--- src/rtl/muldiv_ctrl.sv ---
// HI/LO register file and sequencer for an iterative multiply/divide execution unit.
// MTHI/MTLO, multiply-by-zero and divide-by-zero finish in IDLE; everything else goes through WAIT.
module muldiv_ctrl #(
    parameter int TIMEOUT = 40
) (
    input  logic        clk,
    input  logic        rst_n,
    input  logic        op_valid,
    input  logic [2:0]  op_code,
    input  logic [31:0] op_a,
    input  logic [31:0] op_b,
    output logic        op_ready,
    input  logic        flush,
    input  logic        mf_req,
    input  logic        mf_sel,
    output logic [31:0] mf_data,
    output logic        stall,
    output logic        eu_start,
    output logic        eu_is_div,
    output logic        eu_signed,
    output logic [31:0] eu_a,
    output logic [31:0] eu_b,
    output logic        eu_abort,
    input  logic        eu_done,
    input  logic [31:0] eu_hi,
    input  logic [31:0] eu_lo,
    output logic        timeout_err
);

    localparam logic [2:0] OP_MULT  = 3'b000;
    localparam logic [2:0] OP_MULTU = 3'b001;
    localparam logic [2:0] OP_DIV   = 3'b010;
    localparam logic [2:0] OP_DIVU  = 3'b011;
    localparam logic [2:0] OP_MTHI  = 3'b100;
    localparam logic [2:0] OP_MTLO  = 3'b101;

    // Counter is cleared on entry, so it holds k-1 during the k-th WAIT cycle.
    localparam logic [5:0] CNT_LIMIT = 6'(TIMEOUT - 1);

    typedef enum logic {
        ST_IDLE = 1'b0,
        ST_WAIT = 1'b1
    } state_t;

    state_t      state_reg;
    state_t      state_next;

    logic [31:0] hi_reg;
    logic [31:0] hi_next;
    logic [31:0] lo_reg;
    logic [31:0] lo_next;
    logic [5:0]  cnt_reg;
    logic [5:0]  cnt_next;
    logic        start_pend_reg;
    logic        terr_reg;
    logic [31:0] eu_a_reg;
    logic [31:0] eu_b_reg;
    logic        eu_is_div_reg;
    logic        eu_signed_reg;

    logic        op_reserved;
    logic        op_is_mul;
    logic        op_is_div;
    logic        op_accept;
    logic        mul_trivial;
    logic        div_by_zero;
    logic        launch;

    logic        in_wait;
    logic        wait_flush;
    logic        wait_done;
    logic        wait_timeout;

    // Operation decode and acceptance
    always_comb begin
        op_reserved = (op_code[2:1] == 2'b11);
        op_is_mul   = (op_code == OP_MULT) || (op_code == OP_MULTU);
        op_is_div   = (op_code == OP_DIV) || (op_code == OP_DIVU);
        op_accept   = op_valid && (state_reg == ST_IDLE) && !flush && !op_reserved;
        mul_trivial = op_is_mul && ((op_a == 32'd0) || (op_b == 32'd0));
        div_by_zero = op_is_div && (op_b == 32'd0);
        launch      = op_accept && (op_is_mul || op_is_div) && !mul_trivial && !div_by_zero;
    end

    // WAIT exit causes; flush has priority over both completion and timeout
    always_comb begin
        in_wait      = (state_reg == ST_WAIT);
        wait_flush   = in_wait && flush;
        wait_done    = in_wait && !flush && eu_done;
        wait_timeout = in_wait && !flush && !eu_done && (cnt_reg == CNT_LIMIT);
    end

    always_ff @(posedge clk or negedge rst_n) begin
        if (!rst_n) begin
            state_reg <= ST_IDLE;
        end else begin
            state_reg <= state_next;
        end
    end

    always_comb begin
        state_next = state_reg;
        case (state_reg)
            ST_IDLE: begin
                if (launch) begin
                    state_next = ST_WAIT;
                end
            end
            ST_WAIT: begin
                if (wait_flush || wait_done || wait_timeout) begin
                    state_next = ST_IDLE;
                end
            end
            default: state_next = ST_IDLE;
        endcase
    end

    always_comb begin
        op_ready    = (state_reg == ST_IDLE);
        stall       = in_wait && (mf_req || (op_valid && !op_reserved));
        eu_abort    = wait_flush || wait_timeout;
        eu_start    = in_wait && start_pend_reg && !eu_abort;
        mf_data     = mf_sel ? hi_reg : lo_reg;
        eu_a        = eu_a_reg;
        eu_b        = eu_b_reg;
        eu_is_div   = eu_is_div_reg;
        eu_signed   = eu_signed_reg;
        timeout_err = terr_reg;
    end

    // HI/LO update: IDLE-completed ops or a clean unit result
    always_comb begin
        hi_next = hi_reg;
        lo_next = lo_reg;
        if (op_accept) begin
            case (op_code)
                OP_MTHI: hi_next = op_a;
                OP_MTLO: lo_next = op_a;
                OP_MULT, OP_MULTU: begin
                    if (mul_trivial) begin
                        hi_next = 32'd0;
                        lo_next = 32'd0;
                    end
                end
                default: begin
                    hi_next = hi_reg;
                    lo_next = lo_reg;
                end
            endcase
        end else if (wait_done) begin
            hi_next = eu_hi;
            lo_next = eu_lo;
        end
    end

    always_comb begin
        cnt_next = cnt_reg;
        if (launch) begin
            cnt_next = 6'd0;
        end else if (in_wait) begin
            cnt_next = cnt_reg + 6'd1;
        end
    end

    always_ff @(posedge clk or negedge rst_n) begin
        if (!rst_n) begin
            hi_reg         <= 32'd0;
            lo_reg         <= 32'd0;
            cnt_reg        <= 6'd0;
            start_pend_reg <= 1'b0;
            terr_reg       <= 1'b0;
            eu_a_reg       <= 32'd0;
            eu_b_reg       <= 32'd0;
            eu_is_div_reg  <= 1'b0;
            eu_signed_reg  <= 1'b0;
        end else begin
            hi_reg         <= hi_next;
            lo_reg         <= lo_next;
            cnt_reg        <= cnt_next;
            start_pend_reg <= launch;
            if (wait_timeout) begin
                terr_reg <= 1'b1;
            end
            // Operands stay frozen for the whole WAIT; only a new launch reloads them.
            if (launch) begin
                eu_a_reg      <= op_a;
                eu_b_reg      <= op_b;
                eu_is_div_reg <= op_is_div;
                eu_signed_reg <= ~op_code[0];
            end
        end
    end

    a_start_abort_excl: assert property (@(posedge clk) disable iff (!rst_n)
        !(eu_start && eu_abort));

    a_start_single: assert property (@(posedge clk) disable iff (!rst_n)
        eu_start |=> !eu_start);

endmodule
--- config.mk ---
export PLATFORM = asap7
export DESIGN_NAME = muldiv_ctrl
export DESIGN_NICKNAME = d
export VERILOG_FILES = /design/src/rtl/muldiv_ctrl.sv
export SDC_FILE = /design/constraint.sdc
export NUM_CORES = 1
export LEC_CHECK = 0
export BUFFER_PORTS_ARGS = -buffer_cell BUFx2_ASAP7_75t_R
export CORE_UTILIZATION = 48
export CORNER = WC
export CTS_CLUSTER_SIZE = 10
export DETAILED_ROUTE_END_ITERATION = 8
export GPL_ROUTABILITY_DRIVEN = 0
export GPL_TIMING_DRIVEN = 0
export PLACE_DENSITY_LB_ADDON = 0.25
export SLEW_MARGIN = 20
export SYNTH_ARGS = -nofsm -noshare
export SYNTH_HDL_FRONTEND = slang
export SYNTH_SLANG_ARGS = --single-unit
--- constraint.sdc ---
# times in ps, capacitances in fF
create_clock -name clk -period 440 [get_ports clk]
set_clock_uncertainty 5 [all_clocks]
set_input_delay 22 -clock clk [delete_from_list [all_inputs] [get_ports clk]]
set_output_delay 22 -clock clk [all_outputs]
set_load 10 [all_outputs]
==> impl_results.md, run 1 <==
- Number of CTS-inserted buffers: 17
- Endpoints failing hold: 0
- Fmax: 2050 MHz
- Global-route wire length before repair: 5.22 mm
- DRC: 0
- Violations in the final reports: setup timing
- Asr flop ratio synth: 100%
- Sum of negative setup slack: -4903 ps
- Area of the multi-input gates: 48.8 µm²
- Vias per inst: 6.74
- Area of the core: 221 µm²
- Half-perimeter wire length of the detailed placement result: 2.20 mm
- Max-slew violations: 0
- Count of antenna-violating nets left after detailed routing: 0
- Hold Path Depth: 6
- Count of endpoints failing setup in the final report: 136
- Critical path required time: 525 ps
- Sort of element at the start of the critical path: flip-flop
- Avg Inst Size Synth: 0.143 µm²
- Detailed-routed wire length on M4: 583 µm
- Count of pins on the block boundary: 241
- Die boundary height: 17.0 µm
- Layout Cells excl Fill: 1600
- Power density over the cells: 7050 nW/µm²
- Maximum number of pins on one net before global-route repair: 56
- R2r endpoint: lo_reg[4]
- Synth Flop Type: DFFASRHQNx1_ASAP7_75t_R
- Fraction of layout instances using a drive strength above 1: 59.7%
- Number of antenna cells inserted: 0
- First-pass DRT Iterations: 4
- Post-route clock period utilization: 111%
- Count of filler cells inserted in the layout: 928
- Final #Nets: 1615
- Peak supply drop: 2910 µV
- Total power consumption of the routed design: 1230 µW
- Overall routing resource usage: 14.5%
- Average wire length per cell after detail routing: 2.21 µm
- Number of clock sinks seen by CTS: 139
- Cell variety after synth: 26
- Number of max-cap violations: 0
- Tightest Pin Transition: 117 ps
- Clock tree from TritonCTS: built
- Initial standard-cell utilization of the core: 48.5%
- Count of buffers from port buffering: 239
- Placed Cells: 1242
- Fraction of the core area covered by cells at the end of the flow: 79.0%
- Level count of the clock H-tree: 4
- Category of the worst setup path capture point: flip-flop
- Worst Hold Launch: op_code[0]
- Proportion of synthesized chip area in sequential cells: 49.1%
- Area growth from synthesis to final layout: 62.9%
- Relative slew margins: 63.3%
- Setup slack on the worst flop-to-flop path: -47 ps
- Largest fanout on the critical path: 8
- Fraction of synthesized cell area taken by the top area cell type: 49.1%
- Category of the most critical setup path: reg2reg
- Total grt overflow: 0
- Cell taking the most area after synthesis: DFFASRHQNx1_ASAP7_75t_R
- Root Driver: BUFx4_ASAP7_75t_R
- Row count: 55
- Total M3 wirelength after detailed routing: 1.77 mm
- Post-route minimum period: 487 ps
- Clock slew seen by the registers of the worst setup and hold paths: 25 ps
- Clock Path Buffers: 2
- Final Hold Slack: 7.53 ps
- Worst-Skew Late Latency: 125 ps
- Storage cell area: 52.7 µm²
- Die width: 17.0 µm
- Number of cells produced by synthesis: 753
- Aggregate routed wire length: 3.53 mm
- Vias in the first global route: 10200
- Netlist area before placement: 107 µm²
- Worst reg-to-reg path cell count: 9
- Classification of the worst-slack hold path: in2reg
- Syn. warnings: 1
- Leakage Power: 1.99 µW
- Vias after detailed routing: 10800
- Reg-to-reg startpoint: in_wait
- Die Footprint: 288 µm²
- Setup repair after global routing missed its margin: true
- Smallest setup slack after layout: -47.3 ps
- Status: finished with violations
- Number of synthesized register bits: 139
- Routed M2 length: 991 µm
- Worst endpoint data arrival time: 572 ps
- Synth area leaders: DFFASRHQNx1_ASAP7_75t_R, OA21x2_ASAP7_75t_R, NAND2x1_ASAP7_75t_R, AO22x1_ASAP7_75t_R, OR3x1_ASAP7_75t_R
- First-iteration detailed-routing DRC count: 149
- WHS Endpoint: eu_signed
==> routing by layer <==
metal,GRT usage (%),vias up,part of all wire (%)
M1,-,3851,-
M2,30.2,5662,28
M3,30.8,1069,50
M4,5.61,199,17
M5,4.43,2,5.2
M6,0,0,0.028
M7,0,-,0
==> per-stage QoR <==
step | area [µm²] | worst slack [ps]
6_report | 175 | -47.3
3_5_place_dp | 140 | -108
5_1_grt | 175 | -52.6
2_1_floorplan | 118 | -121
3_3_place_gp | 139 | -109
4_1_cts | 172 | -34.4
==> timing repair <==
action / 4_1_cts / 5_1_grt
endpoints found under the setup margin: 133 / 135
hold buffers: 264 / 12
pin swaps: 10 / 14
setup buffers: 34 / 6
hold endpoints to repair: 271 / 34
cloned: 9 / 4
==> cell type report <==
type	instances	area share, %
buffer	55	4.53
clock buffer	26	2.83
clock inverter	6	0.317
inverter	110	2.83
multi-input combinational	447	27.9
sequential	139	30.1
tap	110	1.83
tie	139	3.48
timing repair buffer	568	26.1
==> critical path, cell delays in order, from the launching register on <==
cell	delay (ps)
DFFASRHQNx1_ASAP7_75t_R	95
BUFx6f_ASAP7_75t_R	37
INVx4_ASAP7_75t_R	11
OR4x1_ASAP7_75t_R	61
AO21x1_ASAP7_75t_R	36
AO32x1_ASAP7_75t_R	60
BUFx6f_ASAP7_75t_R	47
BUFx12f_ASAP7_75t_R	39
NAND2x2_ASAP7_75t_R	15
OA21x2_ASAP7_75t_R	36
==> worst max-delay path by stage <==
stage                  start         to  cells past startpoint
floorplan            in_wait   eu_a[23]                     10
finish               in_wait  lo_reg[4]                      9
global placement    op_b[29]   eu_b[29]                      9
CTS                  in_wait    eu_a[5]                     11
detailed placement  op_b[29]   eu_b[26]                      9
global route         in_wait    eu_a[4]                     11
==> kinds of logic after synthesis <==
| group | share of synthesized area (%) |
|---|---|
| xor gates and xnor gates | 0.299 |
| buffers and inverters | 8.72 |
| AOI/OAI and AO/OA | 24.6 |
| DFF | 49.1 |
| other | 0.0407 |
| and+or+nand+nor | 17.3 |
==> synthesized netlist by cell type, types with 3 or more instances <==
master,n
AO22x1_ASAP7_75t_R,65
DFFASRHQNx1_ASAP7_75t_R,139
OR4x1_ASAP7_75t_R,13
OA21x2_ASAP7_75t_R,162
AND3x1_ASAP7_75t_R,4
AO21x1_ASAP7_75t_R,5
BUFx3_ASAP7_75t_R,3
AND2x2_ASAP7_75t_R,3
BUFx6f_ASAP7_75t_R,3
OR3x1_ASAP7_75t_R,70
BUFx2_ASAP7_75t_R,49
INVx1_ASAP7_75t_R,109
NAND2x1_ASAP7_75t_R,101
OR5x1_ASAP7_75t_R,9
==> layout by cell type, fill, tap and decap left out, drive strengths merged, types with 2 or more instances in the layout <==
| cell | instances |
|---|---|
| XOR2 | 2 |
| DFFASRHQN | 139 |
| NOR2 | 2 |
| OR3 | 70 |
| BUF | 649 |
| OAI21 | 2 |
| AO22 | 65 |
| OR5 | 9 |
| TIEHI | 139 |
| OR2 | 3 |
| NAND2 | 101 |
| AOI21 | 2 |
| AO21 | 5 |
| OR4 | 13 |
| AND2 | 3 |
| AO32 | 2 |
| AND3 | 4 |
| INV | 116 |
| OA21 | 162 |
==> report_power, final <==
group / internal [µW] / switching, µW
combinational: 219 / 304
sequential: 356 / 48.3
clock: 186 / 118
No activity file was read; power rests on OpenSTA's default activity.
==> run 2, diff against run 1 <==
--- a/config.mk
+++ b/config.mk
@@ -5,11 +5,11 @@
 export SDC_FILE = /design/constraint.sdc
 export NUM_CORES = 1
 export LEC_CHECK = 0
-export BUFFER_PORTS_ARGS = -buffer_cell BUFx2_ASAP7_75t_R
-export CORE_UTILIZATION = 48
+export CORE_UTILIZATION = 55
 export CORNER = WC
 export CTS_CLUSTER_SIZE = 10
 export DETAILED_ROUTE_END_ITERATION = 8
+export DONT_BUFFER_PORTS = 1
 export GPL_ROUTABILITY_DRIVEN = 0
 export GPL_TIMING_DRIVEN = 0
 export PLACE_DENSITY_LB_ADDON = 0.25
==> run 2 against run 1 <==
  * The run still ends with setup timing unresolved
  * Via count about the same
  * Worst hold slack worse by 0.35 ps
  * Maximum frequency fell by 16%
  * Sequential share of layout area increased by 1.9 points
  * Largest cell class is now flip-flops and latches
  * Largest power group unchanged
==> impl_results.md, run 2 (synthesis results as in run 1) <==
- Status: finished with violations
- Violations in the final reports: setup timing
- Post-route minimum period: 578 ps
- Global-route wire length before repair: 4.68 mm
- Area of the core: 192 µm²
- Aggregate routed wire length: 3.87 mm
- Die Footprint: 255 µm²
- Layout Cells excl Fill: 1481
- Half-perimeter wire length of the detailed placement result: 2.01 mm
- Post-route clock period utilization: 131%
- Clock slew seen by the registers of the worst setup and hold paths: 25 ps
- Sum of negative setup slack: -17368 ps
- Number of CTS-inserted buffers: 17
- Relative slew margins: 41.9%
- Average wire length per cell after detail routing: 2.61 µm
- Classification of the worst-slack hold path: in2reg
- Maximum number of pins on one net before global-route repair: 140
- Overall routing resource usage: 14.6%
- Setup repair after global routing missed its margin: true
- Instance area at placement: 121 µm²
- Delay of the slowest cell on the worst path: 165 ps
- Endpoints failing hold: 0
- Vias per inst: 7.29
- Vias after detailed routing: 10800
- Initial standard-cell utilization of the core: 56.0%
- First-pass DRT Iterations: 4
- Largest fanout on the critical path: 10
- Worst endpoint data arrival time: 688 ps
- Most used cells in the layout excluding fill and tap cells: BUFx2_ASAP7_75t_R, OA21x2_ASAP7_75t_R, DFFASRHQNx1_ASAP7_75t_R, TIEHIx1_ASAP7_75t_R, INVx1_ASAP7_75t_R
- Total grt overflow: 0
- Count of endpoints failing setup in the final report: 141
- First-iteration detailed-routing DRC count: 245
- Leakage Power: 1.76 µW
- Number of max-cap violations: 0
- Count of antenna-violating nets left after detailed routing: 0
- Critical path required time: 550 ps
- Placed Cells: 993
- Worst-Skew Late Latency: 126 ps
- Count of pins on the block boundary: 241
- Setup Slack @ Placement: -166 ps
- Dominant delay contributor by cell family on the critical path: buffers and inverters
- Count of buffers from port buffering: 0
- Final #Nets: 1504
- Master of the slowest instance on the critical path: DFFASRHQNx1_ASAP7_75t_R
- Area of the multi-input gates: 48.6 µm²
- Power density over the cells: 7110 nW/µm²
- Vias in the first global route: 8475
- Category of the worst setup path capture point: flip-flop
- Number of clock sinks seen by CTS: 139
- Clock Path Buffers: 2
- Count of filler cells inserted in the layout: 637
- Peak supply drop: 3620 µV
- Level count of the clock H-tree: 4
- Category of the most critical setup path: reg2reg
- Fmax: 1730 MHz
- DRC: 0
- Setup slack on the worst flop-to-flop path: -138 ps
- Die width: 16.0 µm
- Die boundary height: 16.0 µm
- Root Driver: BUFx4_ASAP7_75t_R
- Tightest Pin Transition: 186 ps
- Critical path cell sequence: BUFx6f > INVx4 > OR4x1 > NOR2x1 > OAI21x1 > BUFx3 > BUFx6f > BUFx3 > OR3x1 > OA21x2
- Final cell area excluding filler cells: 164 µm²
- Fraction of layout instances using a drive strength above 1: 56.3%
- Row count: 51
- Clock tree from TritonCTS: built
- Number of antenna cells inserted: 0
- Sort of element at the start of the critical path: flip-flop
- Smallest setup slack after layout: -138 ps
- Buffers plus inverters on the worst setup path: 5
- Most common library cell in the layout ignoring fill and taps: BUFx2_ASAP7_75t_R
- Max-slew violations: 0
- Area growth from synthesis to final layout: 53.1%
- Storage cell area: 52.7 µm²
-- run 2: worst reg2reg max path, stage delays in order (launching register included) --
cell,delay (ps)
DFFASRHQNx1_ASAP7_75t_R,165
BUFx6f_ASAP7_75t_R,61
INVx4_ASAP7_75t_R,13
OR4x1_ASAP7_75t_R,65
NOR2x1_ASAP7_75t_R,31
OAI21x1_ASAP7_75t_R,30
BUFx3_ASAP7_75t_R,41
BUFx6f_ASAP7_75t_R,32
BUFx3_ASAP7_75t_R,41
OR3x1_ASAP7_75t_R,53
OA21x2_ASAP7_75t_R,31
-- run 2: layer usage --
layer  wire, µm  share of wire (%)  GRT usage (%)
M7            4               0.10              0
M6            2              0.052              0
M5          263                6.8           5.85
M4          698                 18           6.70
M3         1910                 49           28.4
M2          997                 26           31.3
-- run 2: through the flow --
step	util [%]	power [µW]	hold WS (ps)
2_1_floorplan	-	774	-11.2
3_5_place_dp	63.3	800	-7.70
5_1_grt	85.7	1190	0.771
4_1_cts	76.4	1120	-52.1
6_report	85.7	1170	7.18
3_3_place_gp	63.3	797	-7.07
-- run 2: power by group --
group	leakage, µW	internal [µW]	switching, µW
Combinational	1.29	178	294
Sequential	0.366	355	51.7
Clock	0.0995	155	134
Total	1.76	688	479
-- run 2: layout make-up --
type / count / area share (%)
Clock buffer: 20 / 2.32
Sequential cell: 139 / 32.0
Tap cell: 102 / 1.81
Buffer: 53 / 4.07
Inverter: 110 / 3.04
Timing Repair Buffer: 459 / 22.2
Multi-Input combinational cell: 447 / 29.6
Clock inverter: 12 / 1.28
Tie cell: 139 / 3.70
-- run 2: what timing repair did --
| item | in CTS | in global routing |
|---|---|---|
| setup endpoints to repair | 141 | 141 |
| hold buffers | 211 | 209 |
| pin swaps | 7 | 9 |
| gates cloned | 4 | 5 |
| setup buffers | 22 | 7 |
| hold endpoints to repair | 277 | 142 |
-- run 2: final timing paths --
kind	startpoint	to	cells after the start
hold reg to reg	timeout_err	timeout_err	1
setup / recovery	in_wait	eu_b[3]	10
min in group asynchronous	rst_n	eu_b[0]	6
hold / removal	flush	eu_is_div	5
max in group asynchronous	rst_n	lo_reg[11]	7
setup reg to reg	in_wait	eu_b[3]	10
==> run 3, diff against run 2 <==
--- a/config.mk
+++ b/config.mk
@@ -13,6 +13,7 @@
 export GPL_ROUTABILITY_DRIVEN = 0
 export GPL_TIMING_DRIVEN = 0
 export PLACE_DENSITY_LB_ADDON = 0.25
+export SKIP_CTS_REPAIR_TIMING = 1
 export SLEW_MARGIN = 20
 export SYNTH_ARGS = -nofsm -noshare
 export SYNTH_HDL_FRONTEND = slang
==> run 3 against run 2 <==
  * The run ends with hold timing, setup timing unresolved
  * Flip-flop and latch count unchanged
  * Setup slack better by 6.9 ps
  * Clock power shrank 1%
  * Utilization down 10 points
  * First-iteration DRC count increased by 9.4%
  * Final cell count fell by 16%
  * Combinational power fell by 8.9%
  * Die area unchanged
  * Critical endpoint is now lo_reg[26]
  * Largest cell class unchanged
==> impl_results.md, run 3 (synthesis results as in run 1) <==
- Most common library cell in the layout ignoring fill and taps: BUFx2_ASAP7_75t_R
- Number of max-cap violations: 0
- Sum of negative setup slack: -16122 ps
- Average wire length per cell after detail routing: 2.45 µm
- First-iteration detailed-routing DRC count: 268
- Initial standard-cell utilization of the core: 56.0%
- Die width: 16.0 µm
- Maximum number of pins on one net before global-route repair: 140
- Fraction of power spent switching nets: 40.6%
- Endpoints failing hold: 99
- Master of the slowest instance on the critical path: DFFASRHQNx1_ASAP7_75t_R
- Area of the multi-input gates: 48.6 µm²
- Clock group share of total power: 25.4%
- Clock Path Buffers: 2
- Placed Cells: 993
- Vias in the first global route: 7051
- Share of power burned in combinational logic: 38.5%
- Final Hold Slack: -50.0 ps
- Setup repair after global routing missed its margin: true
- Delay of the slowest cell on the worst path: 165 ps
- Aggregate routed wire length: 3.07 mm
- Die Footprint: 255 µm²
- Layout Cells excl Fill: 1251
- Storage cell area: 52.7 µm²
- Number of antenna cells inserted: 0
- Power density over the cells: 7730 nW/µm²
- Worst Hold Launch: op_code[0]
- Final #Nets: 1274
- Post-route clock period utilization: 130%
- Number of CTS-inserted buffers: 17
- Peak supply drop: 2840 µV
- Violations in the final reports: hold timing, setup timing
- Critical path required time: 527 ps
- Leakage Power: 1.44 µW
- Worst-Skew Late Latency: 126 ps
- Critical path cell sequence: BUFx6f > INVx3 > OR4x1 > AO21x1 > AO32x1 > BUFx6f > BUFx12f > NAND2x2 > OA21x2
- Overall routing resource usage: 12.3%
- Count of pins on the block boundary: 241
- Net Sw Power: 455 µW
- Number of clock sinks seen by CTS: 139
- Category of the worst setup path capture point: flip-flop
- Level count of the clock H-tree: 4
- Count of buffers from port buffering: 0
- Worst endpoint data arrival time: 658 ps
- Count of filler cells inserted in the layout: 869
- Fraction of the core area covered by cells at the end of the flow: 75.6%
- Reg-to-reg startpoint: in_wait
- Area of the core: 192 µm²
- Smallest setup slack after layout: -131 ps
- Classification of the worst-slack hold path: in2reg
- Setup Slack @ Placement: -166 ps
- Worst reg-to-reg path cell count: 9
- Most used cells in the layout excluding fill and tap cells: BUFx2_ASAP7_75t_R, OA21x2_ASAP7_75t_R, DFFASRHQNx1_ASAP7_75t_R, TIEHIx1_ASAP7_75t_R, INVx1_ASAP7_75t_R
- Sort of element at the start of the critical path: flip-flop
- Global-route wire length before repair: 3.93 mm
- Post-route minimum period: 571 ps
- R2r endpoint: lo_reg[26]
- Fmax: 1750 MHz
- Internal: 664 µW
- Die boundary height: 16.0 µm
- Fraction of layout instances using a drive strength above 1: 47.4%
- Buffers plus inverters on the worst setup path: 4
- Largest fanout on the critical path: 10
- Root Driver: BUFx4_ASAP7_75t_R
- Sequential share of power: 36.1%
- WHS Endpoint: eu_signed
- DRC: 0
- Dominant delay contributor by cell family on the critical path: flip-flops
- Total grt overflow: 0
- Hold Path Depth: 4
- Count of endpoints failing setup in the final report: 141
- First-pass DRT Iterations: 4
- Area growth from synthesis to final layout: 35.0%
- Row count: 51
- Max-slew violations: 0
- Tightest Pin Transition: 305 ps
- Vias after detailed routing: 9085
- Vias per inst: 7.26
- Relative slew margins: 4.78%
- Category of the most critical setup path: reg2reg
- Count of antenna-violating nets left after detailed routing: 0
- Setup slack on the worst flop-to-flop path: -131 ps
- Most common cell type on the critical path: BUFx6f_ASAP7_75t_R
- Clock tree from TritonCTS: built
- Clock slew seen by the registers of the worst setup and hold paths: 25 ps
- Half-perimeter wire length of the detailed placement result: 2.01 mm
- Status: finished with violations
## run 3: cell types whose count changed in the layout (fill, tap and decap cells not counted), sizes merged
cell / previous run / this run
BUF: 532 / 302
## run 3: how the worst max path moves through the flow
stage            start         end  slack, ps  cells after the start
6_report       in_wait  lo_reg[26]       -131                      9
5_1_grt        in_wait    eu_start       -144                      6
4_1_cts        in_wait    eu_a[20]       -175                      9
3_5_place_dp   in_wait    eu_b[24]       -166                      9
3_3_place_gp   in_wait     eu_a[2]       -168                      9
2_1_floorplan  in_wait    eu_a[23]       -121                     10
## run 3: per-stage QoR
step | power, µW | hold WS (ps) | cell area [µm²]
2_1_floorplan | 774 | -11.2 | 118
3_3_place_gp | 797 | -7.07 | 121
3_5_place_dp | 800 | -7.70 | 121
4_1_cts | 1080 | -144 | 127
5_1_grt | 1150 | -54.5 | 145
6_report | 1120 | -50.0 | 145
## run 3: power groups by stage
stage / clock network [µW] / logic, µW / registers (µW)
after global placement: 0 / 389 / 408
final: 285 / 431 / 405
after detailed placement: 0 / 391 / 409
after CTS: 286 / 391 / 404
after floorplan: 0 / 369 / 405
after global routing: 298 / 444 / 408
## run 3: layer usage
| layer | wire length (µm) | GRT usage [%] |
|---|---|---|
| M2 | 907 | 27.1 |
| M3 | 1400 | 22.2 |
| M4 | 554 | 6.15 |
| M5 | 198 | 5.95 |
| M6 | 1 | 0 |
| M7 | 5 | 0 |
## run 3: area by class of cell
cell class / instances / share of cell area [%]
sequential: 139 / 36.4
multi-input combinational: 447 / 33.5
timing repair buffer: 226 / 11.9
buffer: 56 / 4.53
tie: 139 / 4.19
inverter: 110 / 3.41
clock buffer: 20 / 2.64
tap: 102 / 2.05
clock inverter: 12 / 1.45
## run 3: tightest hold or removal path: cells and delay by family
| kind | cells | cell delay [ps] |
|---|---|---|
| compound gates | 1 | 13 |
| buf+inv | 3 | 67 |
